===== src/rtl/bp_pkg.sv =====
// rtl/bp_pkg.sv - shared constants and counter encodings for the branch predictor
package bp_pkg;

  localparam int BP_ENTRIES = 16;

  typedef enum logic [1:0] {
    SNT = 2'b00,
    WNT = 2'b01,
    WT  = 2'b10,
    ST  = 2'b11
  } ctr_e;

  localparam ctr_e CTR_RESET = WNT;
  localparam ctr_e CTR_ALLOC = WT;

endpackage


===== src/rtl/bht_counter.sv =====
// rtl/bht_counter.sv - 2-bit saturating direction counter next-state logic
module bht_counter
  import bp_pkg::*;
(
  input  ctr_e state_i,
  input  logic taken_i,
  output ctr_e next_o
);

  always_comb begin
    next_o = state_i;
    unique case (state_i)
      SNT: next_o = taken_i ? WNT : SNT;
      WNT: next_o = taken_i ? WT  : SNT;
      WT:  next_o = taken_i ? ST  : WNT;
      ST:  next_o = taken_i ? ST  : WT;
      default: next_o = state_i;
    endcase
  end

endmodule


===== src/rtl/branch_predictor.sv =====
// rtl/branch_predictor.sv - direct-mapped BTB with 2-bit BHT, combinational lookup
module branch_predictor
  import bp_pkg::*;
#(
  parameter int ENTRIES = BP_ENTRIES
) (
  input  logic        clk,
  input  logic        rst,
  input  logic [31:0] pf_pc,
  output logic [31:0] target_address_final,
  output logic        predict_final,
  input  logic        upd_valid,
  input  logic        upd_stall,
  input  logic [31:0] upd_pc,
  input  logic        upd_taken,
  input  logic [31:0] upd_target,
  output logic [31:0] hit_count
);

  localparam int IW = $clog2(ENTRIES);
  localparam int TW = 30 - IW;

  logic [ENTRIES-1:0] valid_q;
  logic [TW-1:0]      tag_q    [ENTRIES];
  logic [31:0]        target_q [ENTRIES];
  ctr_e               ctr_q    [ENTRIES];
  logic [31:0]        hit_count_q;
  logic [31:0]        hit_count_d;

  logic [IW-1:0] lk_idx;
  logic [TW-1:0] lk_tag;
  logic          lk_hit;
  logic [IW-1:0] up_idx;
  logic [TW-1:0] up_tag;
  logic          up_hit;
  logic          up_commit;
  ctr_e          ctr_d;

  // Low two PC bits never take part in index or tag.
  logic unused_pc_bits;
  assign unused_pc_bits = ^{pf_pc[1:0], upd_pc[1:0]};

  assign lk_idx = pf_pc[IW+1:2];
  assign lk_tag = pf_pc[31:IW+2];
  assign lk_hit = valid_q[lk_idx] && (tag_q[lk_idx] == lk_tag);

  assign predict_final        = lk_hit && (ctr_q[lk_idx] inside {WT, ST});
  assign target_address_final = predict_final ? target_q[lk_idx] : pf_pc + 32'd4;

  assign up_idx    = upd_pc[IW+1:2];
  assign up_tag    = upd_pc[31:IW+2];
  assign up_hit    = valid_q[up_idx] && (tag_q[up_idx] == up_tag);
  assign up_commit = upd_valid && !upd_stall;

  bht_counter u_bht_counter (
    .state_i (ctr_q[up_idx]),
    .taken_i (upd_taken),
    .next_o  (ctr_d)
  );

  assign hit_count_d = hit_count_q + 32'd1;
  assign hit_count   = hit_count_q;

  // Lookup reads the registered table, so a same-cycle update is seen next cycle.
  always_ff @(posedge clk) begin
    if (!rst) begin
      valid_q     <= '0;
      hit_count_q <= '0;
      for (int i = 0; i < ENTRIES; i++) begin
        ctr_q[i] <= CTR_RESET;
      end
    end else if (up_commit) begin
      if (up_hit) begin
        ctr_q[up_idx] <= ctr_d;
        hit_count_q   <= hit_count_d;
        if (upd_taken) begin
          target_q[up_idx] <= upd_target;
        end
      end else if (upd_taken) begin
        valid_q[up_idx]  <= 1'b1;
        tag_q[up_idx]    <= up_tag;
        target_q[up_idx] <= upd_target;
        ctr_q[up_idx]    <= CTR_ALLOC;
      end
    end
  end

endmodule

===== config.mk =====
export PLATFORM = ihp-sg13g2
export DESIGN_NAME = branch_predictor
export DESIGN_NICKNAME = d
export VERILOG_FILES = /design/src/rtl/bp_pkg.sv /design/src/rtl/bht_counter.sv /design/src/rtl/branch_predictor.sv
export SDC_FILE = /design/constraint.sdc
export NUM_CORES = 1
export LEC_CHECK = 0
export BUFFER_PORTS_ARGS = -buffer_cell sg13g2_buf_2
export CORE_MARGIN = 20
export CORE_UTILIZATION = 51
export DETAILED_ROUTE_END_ITERATION = 10
export HOLD_SLACK_MARGIN = 0.15
export PLACE_DENSITY = 0.81
export SLEW_MARGIN = 20
export SYNTH_ARGS = -nofsm -noshare
export SYNTH_HDL_FRONTEND = slang
export SYNTH_SLANG_ARGS = --single-unit

===== constraint.sdc =====
create_clock -name clk -period 6.3 [get_ports clk]
set_input_delay 0.315 -clock clk [delete_from_list [all_inputs] [get_ports clk]]
set_output_delay 0.315 -clock clk [all_outputs]
set_load 0.005 [all_outputs]

; ---- Word level (Yosys, flattened, before mapping)
; Memory sizes are Yosys's and may differ from the RTL's.
; Index checks and enable logic that the tools add are counted.
[totals]
ramBits = 960
n_memories = 3
inputBits = 101
elab_cells = 63
regBits = 48
[op_classes]
eq_ne = 7
add_sub_neg = 2
mux = 31
n_reduce_logical = 11
bitwise_logic = 4
n_lt_le_gt_ge = 3
[memory_table]
columns = name, depth, width, rd, rd_clocked_by_memory_dff, write_ports, line
row1 = target_q, 16, 32, 1, 0, 1, branch_predictor.sv:25  ; logic [31:0] target_q [ENTRIES];
row2 = tag_q, 16, 26, 2, 0, 1, branch_predictor.sv:24  ; logic [TW-1:0] tag_q [ENTRIES];
row3 = ctr_q, 16, 2, 2, 0, 16, branch_predictor.sv:26  ; ctr_e ctr_q [ENTRIES];
[ops]
columns = op, count
row1 = 32-bit 2-to-1 mux, 2
row2 = 26-bit == test, 2
row3 = 32-bit by 1-bit adder with 32-bit output (second input constant), 1
row4 = 32-bit by 3-bit adder with 32-bit output (second input constant), 1
row5 = 1-bit 2-to-1 mux, 20
row6 = 16-bit OR, 1
row7 = 4-bit by 5-bit less-than comparator with 1-bit output (second input constant), 2
row8 = 1-bit binary-select mux with 4-bit select, 2
row9 = 2-bit == test (second input constant), 4
row10 = 2-bit 2-to-1 mux, 4
row11 = 2-bit one-hot mux with 4 select lines, 1
row12 = 1-bit logical AND, 5
row13 = 1-bit demux with 4-bit select, 1
row14 = 4-bit by 1-bit greater-or-equal comparator with 1-bit output (second input constant), 1
row15 = 4-bit 2-to-1 mux, 1
row16 = 3-bit AND reduction, 1
row17 = 2-bit by 1-bit == test with 1-bit output (second input constant), 1
row18 = 2-bit logical NOT, 1
row19 = 1-bit OR, 2
row20 = 2-bit AND reduction, 1
row21 = 2-bit nonzero test, 1
row22 = 2-bit OR reduction, 1
row23 = 1-bit logical NOT, 1
row24 = 1-bit inverter, 1

; ---- Depth between registers and ports, before layout
; Gate-level depths: netlist (run 1).
[logic_depth]
word_depth = 10
mapped_depth = 18
depth_no_buf = 9

; ---- Modules after synthesis
; From an unflattened synthesis (run 1), not the netlist that was laid out.
[unflattened]
cells_unflattened = 3858
hier_area_um2 = 97418.2
[modules_own_cells]
columns = module, area_each_um2, cells_each, n_inst
row1 = branch_predictor, 97363.8, 3852, 1
row2 = bht_counter, 54.4, 6, 1

; ---- Least setup slack after synthesis (run 1)
; No wires, ideal clock.
[synth_path]
kind = input port to output port
startpoint = in pf_pc[3]
endpoint = out target_address_final[10]
stages = 11
setup_slack_ps = 3932
arrival_time_ps = 2053
required_ps = 5985
cell_sequence = buf_2 > buf_2 > buf_2 > mux4_1 > mux4_1 > xor2_1 > nor4_1 > nand4_1 > buf_2 > buf_2 > mux2_1
[synth_via]
elab_chain_cells = 5
elab_cells_between_ends = 13
cone_classes = add/sub (1) / eq/ne (3) / mux (3) / reduce/logical (3) / memory (3)
[synth_rtl]
columns = item, line
row1 = "start, declared", branch_predictor.sv:9  ; input logic [31:0] pf_pc,
row2 = "memory read 16 x 26 bit, or another cell as far along", --
row3 = "26-bit == test, or another cell as far along", branch_predictor.sv:45  ; assign lk_hit = valid_q[lk_idx] && (tag_q[lk_idx] == lk_tag);
row4 = 1-bit logical AND or 2-bit nonzero test (tied branches), "branch_predictor.sv:45, branch_predictor.sv:47"
row5 = 1-bit logical AND, branch_predictor.sv:47  ; assign predict_final = lk_hit && (ctr_q[lk_idx] inside {WT, ST});
row6 = 32-bit 2-to-1 mux *, branch_predictor.sv:48  ; assign target_address_final = predict_final ? target_q[lk_idx] : pf_pc + 32'd4;
row7 = "end, declared", branch_predictor.sv:10  ; output logic [31:0] target_address_final,
; Mark *: on every way between the ends. The rest lies on a longest branch, timed or not. The select of a mux whose other input is x is not followed.

; ---- Worst setup path in the final report (run 1)
[layout_path]
startpoint = in pf_pc[3]
endpoint = out target_address_final[16]
; Same word-level chain as after synthesis.

==> out/results.tsv, run 1 <==
stage	metric	value	unit
detailed_routing	First-pass DRT Iterations	5	
logic_synthesis	count of cell types in the netlist	38	
status	status	finished, violations left	
placement	pre-CTS setup slack	1.588	ns
logic_synthesis	synth warn	1	
global_route	first-pass GRT wire length	283800	µm
timing	fin crit share	0.7320	
timing	fmax	0.2169	GHz
power	Internal Power	14120	µW
run	maxcap violations	0	
critical_path	Crit Reg-Reg Startpoint	tag_q[11][23]	
detailed_routing	wire per inst	38.33	µm
critical_path	Setup Crit Path Kind	in2out	
critical_path	CP Cell Sequence	buf_2, buf_2, buf_1, buf_1, buf_1, buf_1, mux4_1, mux4_1, xor2_1, nor3_1, nand4_1, buf_8, buf_1, mux2_1, buf_2	
logic_synthesis	post-synthesis sequential area ratio	0.5143	
critical_path	R2R depth	12	
detailed_routing	DRT antenna net count	0	
final_layout	commonest cells after routing, fill and taps aside	mux2_1 (1067), dfrbpq_1 (1008), tiehi (1008)	
min_path	worst min path class	in2reg	
floorplanning	Initial Utilization	0.5140	
timing	Final Hold Fails	0	
global_route	largest net degree at the start of global routing	17	
power	leakage power	5.501	µW
detailed_routing	final WL	194300	µm
critical_path	crit path capture type	output port	
critical_path	crit path DAT	4.30	ns
timing	Setup violations, final	0	
clock_network	Reg clk slew, reported paths	0.02	ns
clock_network	CTS tree	built	
clock_network	clk buf depth	4	
timing	Final Max Tran Viols	0	
power	pwr dens	150.7	nW/µm²
final_layout	commonest non-fill, non-tap cell in the layout	mux2_1	
clock_network	Root Buffer	buf_16	
floorplanning	Vert. Die Dim	473.9	µm
logic_synthesis	Mapped Cells	3643	
critical_path	CP startpoint kind	input port	
placement	IO buf count	163	
power	maximum vdd ir drop	3.269	mV
critical_path	slowest stage delay, CP	0.78	ns
final_layout	P&R area growth vs syn	16.65	%
logic_synthesis	Seq cells post-synth	1008	
timing	TNS Setup	0	ns
global_route	gr usage total	0.1095	
clock_network	clock sink count	1008	
critical_path	Req. time, crit path	5.98	ns
timing	RSZ-0062 raised after global routing	false	
critical_path	Slowest cell on crit path	nand4_1	
logic_synthesis	area of the mapped netlist	96010	µm²
global_route	Overflow after GRT	0	
timing	max-fanout violation count	1	
detailed_routing	DR vias	33125	
final_layout	Final nets	5171	
critical_path	CP most frequent cell	buf_1	
final_layout	Final Instance Area	112000	µm²
timing	Slew @ Worst Pin	1.113	ns
critical_path	Max Fanout on Critical Path	8	
power	Clock Power Share	0.362	
clock_network	post-cts repair resize count	0	
timing	fin crit period	4.611	ns
floorplanning	Top Ports	166	
placement	post-detail-place hpwl	144700	µm
power	Comb pwr share	0.074	
placement	gpl congestion	0.4820	
floorplanning	Std-Cell Rows	114	
critical_path	Crit. Startpoint	pf_pc[3]	
clock_network	Inserted Clock Buffers	175	
power	switching power	2744	µW
logic_synthesis	top cells by area, synth	dfrbpq_1 (51%), mux2_1 (20%), mux4_1 (16%), buf_1 (1.9%), buf_8 (1.8%)	
detailed_routing	DRT iter0 DRCs	1821	
placement	area of placed instances	103200	µm²
detailed_routing	# DRC	0	
timing	clock skew	0.02393	ns
power	Sw Share	0.1626	
clock_network	Worst-Skew Late Latency	0.41	ns
clock_network	H-tree Lvls	5	
final_layout	number of inserted diodes	0	
critical_path	worst setup path end	target_address_final[16]	
status	failing checks	max-fanout violations	
timing	relative slew slack	0.5562	
floorplanning	DIE AREA	224600	µm²
power	Flop pwr share	0.564	
floorplanning	chip width	473.9	µm
critical_path	Critical R2R Capture	tag_q[5][17]	
global_route	initial antenna violation count	1	
timing	final setup margin	1.689	ns
logic_synthesis	Mean Syn Cell Area	26.35	µm²
final_layout	share of cells above drive strength 1	0.07219	
final_layout	Fill cells	8566	
floorplanning	Core Footprint	186800	µm²
logic_synthesis	Yosys top cell area share	0.5143	
detailed_routing	Via density	6.534	
logic_synthesis	cell taking the most area after synthesis	dfrbpq_1	
floorplanning	TAP cells	0	
global_route	vias in the first global route	35132	
critical_path	Worst R2R Setup Slack	2.47	ns
==> synth_stat cells (all sizes together) <==
| cell | instances |
|---|---|
| a21o | 2 |
| a21oi | 14 |
| a221oi | 23 |
| a22oi | 8 |
| and2 | 27 |
| and3 | 3 |
| and4 | 6 |
| buf | 422 |
| dfrbpq | 1008 |
| inv | 75 |
| mux2 | 1067 |
| mux4 | 400 |
| nand2 | 95 |
| nand2b | 24 |
| nand3 | 50 |
| nand3b | 5 |
| nand4 | 35 |
| nor2 | 90 |
| nor2b | 18 |
| nor3 | 82 |
| nor4 | 22 |
| o21ai | 59 |
| or2 | 10 |
| or3 | 17 |
| or4 | 7 |
| tiehi | 1 |
| xnor2 | 51 |
| xor2 | 22 |
==> routing by layer <==
layer   wire (µm)  GRT usage
Metal4       6154   0.003556
Metal3      85600     0.1752
Metal2     102500     0.2680
Metal5         93          0
==> flip-flops by register name (all words and copies together), names as in the netlist <==
| name | cells |
|---|---|
| target_q | 512 |
| hit_count | 32 |
| tag_q | 416 |
| valid_q | 16 |
| ctr_q | 32 |
==> per-stage QoR <==
stage	cells	hold slack (ns)	utilization	total power, µW
after floorplan	4650	0.2863	-	10480
final	5070	0.2160	0.5996	16870
after CTS	5068	0.1674	0.5994	16860
after detailed placement	4847	0.3055	0.5526	10780
after global routing	5070	0.1928	0.5996	17240
after global placement	4847	0.3042	0.5526	10740
==> cell type report <==
| type | instances | area, µm² | share of cell area |
|---|---|---|---|
| multi-input cells | 2137 | 41280 | 0.3686 |
| inverters | 75 | 417.3 | 0.003726 |
| clock buffers | 177 | 8029 | 0.07169 |
| repair buffers | 665 | 5572 | 0.04975 |
| tie cells | 1008 | 7316 | 0.06532 |
| flip-flops and latches | 1008 | 49380 | 0.4409 |
==> power groups by stage <==
stage	combinational [µW]	sequential, µW	clock, µW
2_1_floorplan	984	9490	0
3_3_place_gp	1180	9560	0
3_5_place_dp	1200	9580	0
4_1_cts	1230	9510	6120
5_1_grt	1330	9550	6360
6_report	1250	9520	6110
==> worst min-delay path by stage <==
stage,slack (ns),start,end,depth (start not counted)
6_report,0.22,upd_pc[20],tag_q[3][14],2
2_1_floorplan,0.29,ctr_q[2][1],ctr_q[2][1],2
3_3_place_gp,0.30,hit_count[31],hit_count[31],2
3_5_place_dp,0.31,valid_q[8],valid_q[8],2
5_1_grt,0.19,rst,hit_count[9],4
4_1_cts,0.17,upd_pc[6],tag_q[9][0],2
==> repair_timing <==
| action | CTS | global route |
|---|---|---|
| hold buffers | 44 | 2 |
| setup buffers | 0 | 0 |
| endpoints found under the hold margin | 128 | 5 |
==> cell families after synthesis <==
| kind of cell | share of synthesized area |
|---|---|
| AOI/OAI and AO/OA | 0.01154 |
| xor gates and xnor gates | 0.01104 |
| DFF | 0.5143 |
| and+or+nand+nor | 0.04696 |
| other | 0.00007559 |
| muxes | 0.3604 |
| buffers and inverters | 0.05567 |
==> worst max-delay path, delay by kind of cell <==
family	cells	cell delay, ns
XOR/XNOR	1	0.11
multiplexers	3	0.69
AND/OR/NAND/NOR	2	0.91
buffers and inverters	9	2.26
Note: power is estimated with default switching activity, not from simulation.
==> inputs of run 2 (changes only) <==
--- a/config.mk
+++ b/config.mk
@@ -10,7 +10,7 @@
 export CORE_UTILIZATION = 51
 export DETAILED_ROUTE_END_ITERATION = 10
 export HOLD_SLACK_MARGIN = 0.15
-export PLACE_DENSITY = 0.81
+export PLACE_DENSITY = 0.84
 export SLEW_MARGIN = 20
 export SYNTH_ARGS = -nofsm -noshare
 export SYNTH_HDL_FRONTEND = slang
==> constraint.sdc (replaced) <==
create_clock -name clk -period 4 [get_ports clk]
set_input_delay 0.2 -clock clk [delete_from_list [all_inputs] [get_ports clk]]
set_output_delay 0.2 -clock clk [all_outputs]
set_load 0.005 [all_outputs]
==> run 2 against run 1 <==
  * The run still ends with max-fanout violations unresolved
  * Count of clock-buffer cells in the layout did not move
  * Worst setup slack lost 1.0 ns
  * Cell count is 1.3% higher
  * Core utilization increased by 0.58 points
  * Global-route usage up 0.37 points
  * Combinational power is 59% higher
  * Sequential power rose by 58%
  * Critical path type unchanged
==> out/results.tsv, run 2 (synthesis results as in run 1) <==
stage	metric	value	unit	change
critical_path	CP Cell Sequence	buf_2, buf_1, buf_1, mux4_1, mux4_1, xnor2_1, nand4_1, nor4_1, nand4_1, buf_1, buf_1, mux2_1, buf_2		
detailed_routing	# DRC	0		unchanged
final_layout	top flop regs	target_q (512), tag_q (416)		
floorplanning	Initial Utilization	0.5140		unchanged
status	status	finished, violations left		
detailed_routing	DR vias	34003		+2.7%
power	leakage power	5.469	µW	-0.58%
critical_path	CP top delay family	buffers and inverters		
final_layout	P&R area growth vs syn	17.78	%	
global_route	vias in the first global route	35433		+0.86%
critical_path	Slowest cell on crit path	buf_1		
floorplanning	TAP cells	0		unchanged
final_layout	Final Instance Area	113100	µm²	+0.97%
floorplanning	Core Footprint	186800	µm²	unchanged
final_layout	commonest cells after routing, fill and taps aside	mux2_1 (1067), dfrbpq_1 (1008), tiehi (1008)		
timing	TNS Setup	0	ns	unchanged
detailed_routing	final WL	200500	µm	+3.2%
critical_path	CP most frequent cell	buf_1		
global_route	largest net degree at the start of global routing	17		unchanged
critical_path	crit path capture type	output port		
critical_path	slowest stage delay, CP	0.35	ns	-0.43 ns
placement	post-detail-place hpwl	149300	µm	+3.2%
final_layout	utilization after layout	0.6054		+0.005819
critical_path	CP startpoint kind	input port		
critical_path	WP buf/inv	6		-3
final_layout	Cell Count, Final, Fillers Out	5137		+1.3%
timing	Setup violations, final	0		unchanged
detailed_routing	DRT iter0 DRCs	1928		+5.9%
placement	gpl congestion	0.4887		+1.4%
timing	fmax	0.2980	GHz	
placement	area of placed instances	104100	µm²	+0.84%
clock_network	Reg clk slew, reported paths	0.02	ns	about the same
critical_path	Crit. Startpoint	pf_pc[2]		
critical_path	Setup Crit Path Kind	in2out		
critical_path	Worst R2R Setup Slack	1.10	ns	-1.37 ns
critical_path	Max Fanout on Critical Path	8		unchanged
timing	fin crit period	3.356	ns	
clock_network	H-tree Lvls	5		unchanged
floorplanning	Std-Cell Rows	114		unchanged
timing	Final Hold Fails	0		unchanged
detailed_routing	First-pass DRT Iterations	5		unchanged
global_route	initial antenna violation count	0		-1
clock_network	post-cts repair resize count	0		unchanged
detailed_routing	DRT antenna net count	0		unchanged
critical_path	worst setup path end	target_address_final[6]		
clock_network	CTS tree	built		
critical_path	Crit. path cell count	13		-2
critical_path	Critical R2R Capture	ctr_q[0][0]		
global_route	Overflow after GRT	0		unchanged
timing	fin crit share	0.8390		
clock_network	Worst-Skew Late Latency	0.41	ns	about the same
global_route	gr usage total	0.1132		+0.003726
timing	Final Max Tran Viols	0		unchanged
detailed_routing	Via density	6.619		+1.3%
critical_path	crit path DAT	3.16	ns	-1.14 ns
timing	clock skew	0.01792	ns	-0.006010 ns
clock_network	setup repair bufs after CTS	0		unchanged
clock_network	CTS Hold Bufs	59		+34%
final_layout	commonest non-fill, non-tap cell in the layout	mux2_1		
placement	IO buf count	163		unchanged
clock_network	clock sink count	1008		unchanged
floorplanning	Top Ports	166		unchanged
floorplanning	chip width	473.9	µm	unchanged
min_path	worst min path class	in2reg		
final_layout	Final nets	5237		+1.3%
detailed_routing	wire per inst	39.02	µm	+1.8%
timing	RSZ-0062 raised after global routing	false		
run	maxcap violations	0		unchanged
final_layout	Top reg by flops	target_q		
floorplanning	Vert. Die Dim	473.9	µm	unchanged
timing	max-fanout violation count	1		unchanged
power	pwr dens	235.3	nW/µm²	+56%
global_route	first-pass GRT wire length	292200	µm	+3.0%
power	maximum vdd ir drop	4.280	mV	+31%
clock_network	Inserted Clock Buffers	175		unchanged
critical_path	Req. time, crit path	3.80	ns	-2.18 ns
critical_path	R2R depth	14		+2
placement	placed insts	4900		+1.1%
critical_path	Crit Reg-Reg Startpoint	tag_q[7][24]		
final_layout	flip-flop count of the largest register after layout	512		unchanged
clock_network	Root Buffer	buf_16		
timing	relative slew slack	0.5585		+0.002214
clock_network	clk buf depth	4		unchanged
timing	Slew @ Worst Pin	1.107	ns	-0.005552 ns
final_layout	share of cells above drive strength 1	0.08898		+0.01679
floorplanning	DIE AREA	224600	µm²	unchanged
status	failing checks	max-fanout violations		
run 2: cell count changes in the layout (fill, tap and decap cells not counted):
| cell | change |
|---|---|
| antennanp | +1 |
| buf_1 | -38 |
| buf_2 | +54 |
| buf_4 | +24 |
| buf_8 | +13 |
| dlygate4sd3_1 | +13 |
run 2: metrics by stage:
stage,hold slack (ns),setup slack (ns),total power [µW]
2_1_floorplan,0.2863,1.862,16500
3_3_place_gp,0.3021,0.5363,16910
3_5_place_dp,0.3093,0.4961,16990
4_1_cts,0.1571,0.5552,26540
5_1_grt,0.1981,0.4033,27130
6_report,0.2332,0.6441,26600
run 2: area by class of cell:
type,count,area [µm²]
Fill cell,8418,73700
Clock buffer,177,8029
Inverter,75,417.3
Antenna cell,1,5.443
Sequential cell,1008,49380
Timing Repair Buffer,731,6653
Tie cell,1008,7316
Multi-Input combinational cell,2137,41280
run 2: worst min path at each step:
| stage | startpoint | end | slack, ns | cells after the start |
|---|---|---|---|---|
| finish | upd_taken | ctr_q[5][1] | 0.23 | 5 |
| global route | upd_stall | hit_count[1] | 0.20 | 4 |
| CTS | upd_taken | ctr_q[5][1] | 0.16 | 5 |
| detailed placement | target_q[14][13] | target_q[14][13] | 0.31 | 1 |
| global placement | hit_count[31] | hit_count[31] | 0.30 | 2 |
| floorplan | ctr_q[2][1] | ctr_q[2][1] | 0.29 | 2 |
run 2: power breakdown:
part           internal (µW)  switching (µW)
sequential             14700             337
clock                   6440            3170
combinational           1160             830
total                  22300            4340
run 2: tightest hold or removal path, stage by stage:
cell and delay [ns]:
buf_2 0.09, nand2_1 0.11, nand2_1 0.07, o21ai_1 0.06, o21ai_1 0.06
run 2: per-layer routing:
layer,up-vias,routed length (µm),track usage
Metal1,16735,-,-
Metal3,1062,87790,0.1796
Metal5,-,401,0.0006191
Metal2,16189,104000,0.2781
Metal4,17,8315,0.003871
==> inputs of run 3 (changes only) <==
--- a/config.mk
+++ b/config.mk
@@ -10,7 +10,7 @@
 export CORE_UTILIZATION = 51
 export DETAILED_ROUTE_END_ITERATION = 10
 export HOLD_SLACK_MARGIN = 0.15
-export PLACE_DENSITY = 0.84
+export PLACE_DENSITY = 0.81
 export SLEW_MARGIN = 20
 export SYNTH_ARGS = -nofsm -noshare
 export SYNTH_HDL_FRONTEND = slang
==> constraint.sdc (replaced) <==
create_clock -name clk -period 3.5 [get_ports clk]
set_input_delay 0.175 -clock clk [delete_from_list [all_inputs] [get_ports clk]]
set_output_delay 0.175 -clock clk [all_outputs]
set_load 0.005 [all_outputs]
==> run 3 against run 2 <==
  * Highest routed layer unchanged
  * Via count down 0.86%
  * Clock power up 14%
  * The flow still finishes with violations (max-fanout violations)
  * Flip-flop and latch count stayed put
  * Critical endpoint is now target_address_final[0]
  * Register-to-register slack worse by 0.44 ns
  * Sequential share of layout area decreased by 0.22 points
==> out/results.tsv, run 3 (synthesis results as in run 1) <==
stage	metric	value	unit	change
floorplanning	Vert. Die Dim	473.9	µm	unchanged
detailed_routing	DRT antenna net count	0		unchanged
timing	RSZ-0062 raised after global routing	false		
critical_path	CP startpoint kind	input port		
floorplanning	Initial Utilization	0.5140		unchanged
status	failing checks	max-fanout violations		
power	pwr dens	267.5	nW/µm²	+14%
critical_path	crit path capture type	output port		
critical_path	Setup Crit Path Kind	in2out		
timing	fmax	0.3151	GHz	
final_layout	Fill cells	8458		+0.48%
detailed_routing	Top Metal Used	Metal5		
timing	fin crit share	0.9068		
final_layout	commonest cells after routing, fill and taps aside	mux2_1 (1067), dfrbpq_1 (1008), tiehi (1008)		
final_layout	utilization after layout	0.6084		+0.003011
final_layout	share of cells above drive strength 1	0.09374		+0.004764
detailed_routing	wire per inst	38.79	µm	-0.61%
detailed_routing	DR vias	33710		-0.86%
timing	max-fanout violation count	1		unchanged
final_layout	flip-flop count of the largest register after layout	512		unchanged
detailed_routing	Metal3 wire length	87830	µm	about the same
clock_network	H-tree Lvls	5		unchanged
final_layout	Final nets	5264		+0.52%
detailed_routing	final WL	200300	µm	-0.10%
global_route	first-pass GRT wire length	291200	µm	-0.33%
final_layout	number of inserted diodes	0		-1
power	Comb pwr share	0.075		about the same
critical_path	Worst R2R Setup Slack	0.66	ns	-0.44 ns
floorplanning	DIE AREA	224600	µm²	unchanged
final_layout	top flop regs	target_q (512), tag_q (416)		
critical_path	crit path DAT	3.00	ns	-0.16 ns
clock_network	Root Buffer	buf_16		
global_route	largest net degree at the start of global routing	17		unchanged
clock_network	Inserted Clock Buffers	175		unchanged
final_layout	Top reg by flops	target_q		
clock_network	CTS tree	built		
timing	fin crit period	3.174	ns	
global_route	vias in the first global route	35527		+0.27%
timing	clock skew	0.01540	ns	-0.002516 ns
final_layout	Cell Count, Final, Fillers Out	5163		+0.51%
timing	Setup violations, final	0		unchanged
critical_path	Req. time, crit path	3.32	ns	-0.48 ns
detailed_routing	DRT iter0 DRCs	1900		-1.5%
final_layout	commonest non-fill, non-tap cell in the layout	mux2_1		
floorplanning	Top Ports	166		unchanged
run	maxcap violations	0		unchanged
detailed_routing	Via density	6.529		-1.4%
clock_network	Worst-Skew Late Latency	0.41	ns	about the same
floorplanning	TAP cells	0		unchanged
final_layout	P&R area growth vs syn	18.36	%	
clock_network	Reg clk slew, reported paths	0.02	ns	about the same
placement	placed insts	4926		+0.53%
power	Sw Share	0.1628		-0.0003217
floorplanning	chip width	473.9	µm	unchanged
detailed_routing	DR WL Metal4	6900	µm	-17%
clock_network	clk buf depth	4		unchanged
clock_network	clock sink count	1008		unchanged
placement	post-detail-place hpwl	150300	µm	+0.66%
power	maximum vdd ir drop	5.275	mV	+23%
global_route	initial antenna violation count	1		+1
timing	Slew @ Worst Pin	0.6504	ns	-0.4567 ns
timing	Final Max Tran Viols	0		unchanged
power	switching power	4949	µW	+14%
timing	Final Hold Fails	0		unchanged
floorplanning	Std-Cell Rows	114		unchanged
timing	TNS Setup	0	ns	unchanged
min_path	worst min path class	in2reg		
power	leakage power	5.433	µW	-0.66%
timing	relative slew slack	0.7406		+0.1822
status	status	finished, violations left		
timing	hold slack	0.2316	ns	-0.001548 ns
detailed_routing	Metal2 Wirelength	105200	µm	+1.2%
placement	gpl congestion	0.4857		-0.61%
placement	IO buf count	163		unchanged
power	Internal Power	25440	µW	+14%
critical_path	Max Fanout on Critical Path	8		unchanged
power	Clock Power Share	0.361		about the same
power	Flop pwr share	0.564		about the same
detailed_routing	# DRC	0		unchanged
global_route	Overflow after GRT	0		unchanged
detailed_routing	First-pass DRT Iterations	5		unchanged
floorplanning	Core Footprint	186800	µm²	unchanged
global_route	gr usage total	0.1129		-0.0002570
run 3: cell count changes in the layout (fill, tap and decap cells not counted), sizes merged:
cell | previous run | this run
dlygate4sd3 | 59 | 60
buf | 849 | 875
antennanp | 1 | 0
run 3: what timing repair did:
| item | 4_1_cts | 5_1_grt |
|---|---|---|
| gates resized for setup | 0 | 0 |
| setup buffers | 0 | 0 |
| endpoints found under the hold margin | 601 | 1 |
| hold buffers | 59 | 1 |
run 3: path summary, 6_finish.rpt:
check / from / end / cells past startpoint
worst max-delay path: pf_pc[2] / target_address_final[0] / 17
worst min-delay path: upd_pc[31] / tag_q[3][25] / 3
worst min register to register: target_q[15][30] / target_q[15][30] / 1
worst max register to register: tag_q[8][23] / tag_q[12][18] / 12
run 3: final cells by class:
cell class	count	area, µm²	share of cell area
multi-input cells	2137	41280	0.3632
inverters	75	417.3	0.003672
repair buffers	758	7221	0.06354
tie cells	1008	7316	0.06438
clock buffers	177	8029	0.07065
flip-flops and latches	1008	49380	0.4345
run 3: metal layers:
metal / vias to the layer above / GRT usage
Metal2: 15998 / 0.2767
Metal1: 16786 / -
Metal3: 910 / 0.1801
Metal5: - / 0.0006191
Metal4: 16 / 0.003426
run 3: metrics by stage:
stage | area [µm²] | power (µW) | setup slack [ns]
3_5_place_dp | 104600 | 19430 | 0.1390
6_report | 113600 | 30400 | 0.3260
4_1_cts | 113600 | 30360 | 0.3495
2_1_floorplan | 103300 | 18860 | 1.412
5_1_grt | 113600 | 31020 | 0.1661
3_3_place_gp | 104600 | 19350 | 0.1392
run 3: worst max-delay path, stage by stage:
cell,delay [ns]
buf_2,0.12
buf_2,0.18
buf_2,0.19
buf_1,0.24
buf_1,0.20
nand3_1,0.11
o21ai_1,0.06
mux4_1,0.19
nand2_1,0.06
o21ai_1,0.10
nand4_1,0.16
nor4_1,0.18
nand4_1,0.27
buf_1,0.27
buf_1,0.21
mux2_1,0.17
buf_2,0.08
run 3: power by group through the flow:
stage | Clock [µW] | Combinational [µW] | Sequential [µW]
floorplan | 0 | 1770 | 17100
global placement | 0 | 2150 | 17200
detailed placement | 0 | 2180 | 17200
CTS | 11000 | 2250 | 17100
global route | 11400 | 2430 | 17200
finish | 11000 | 2280 | 17100
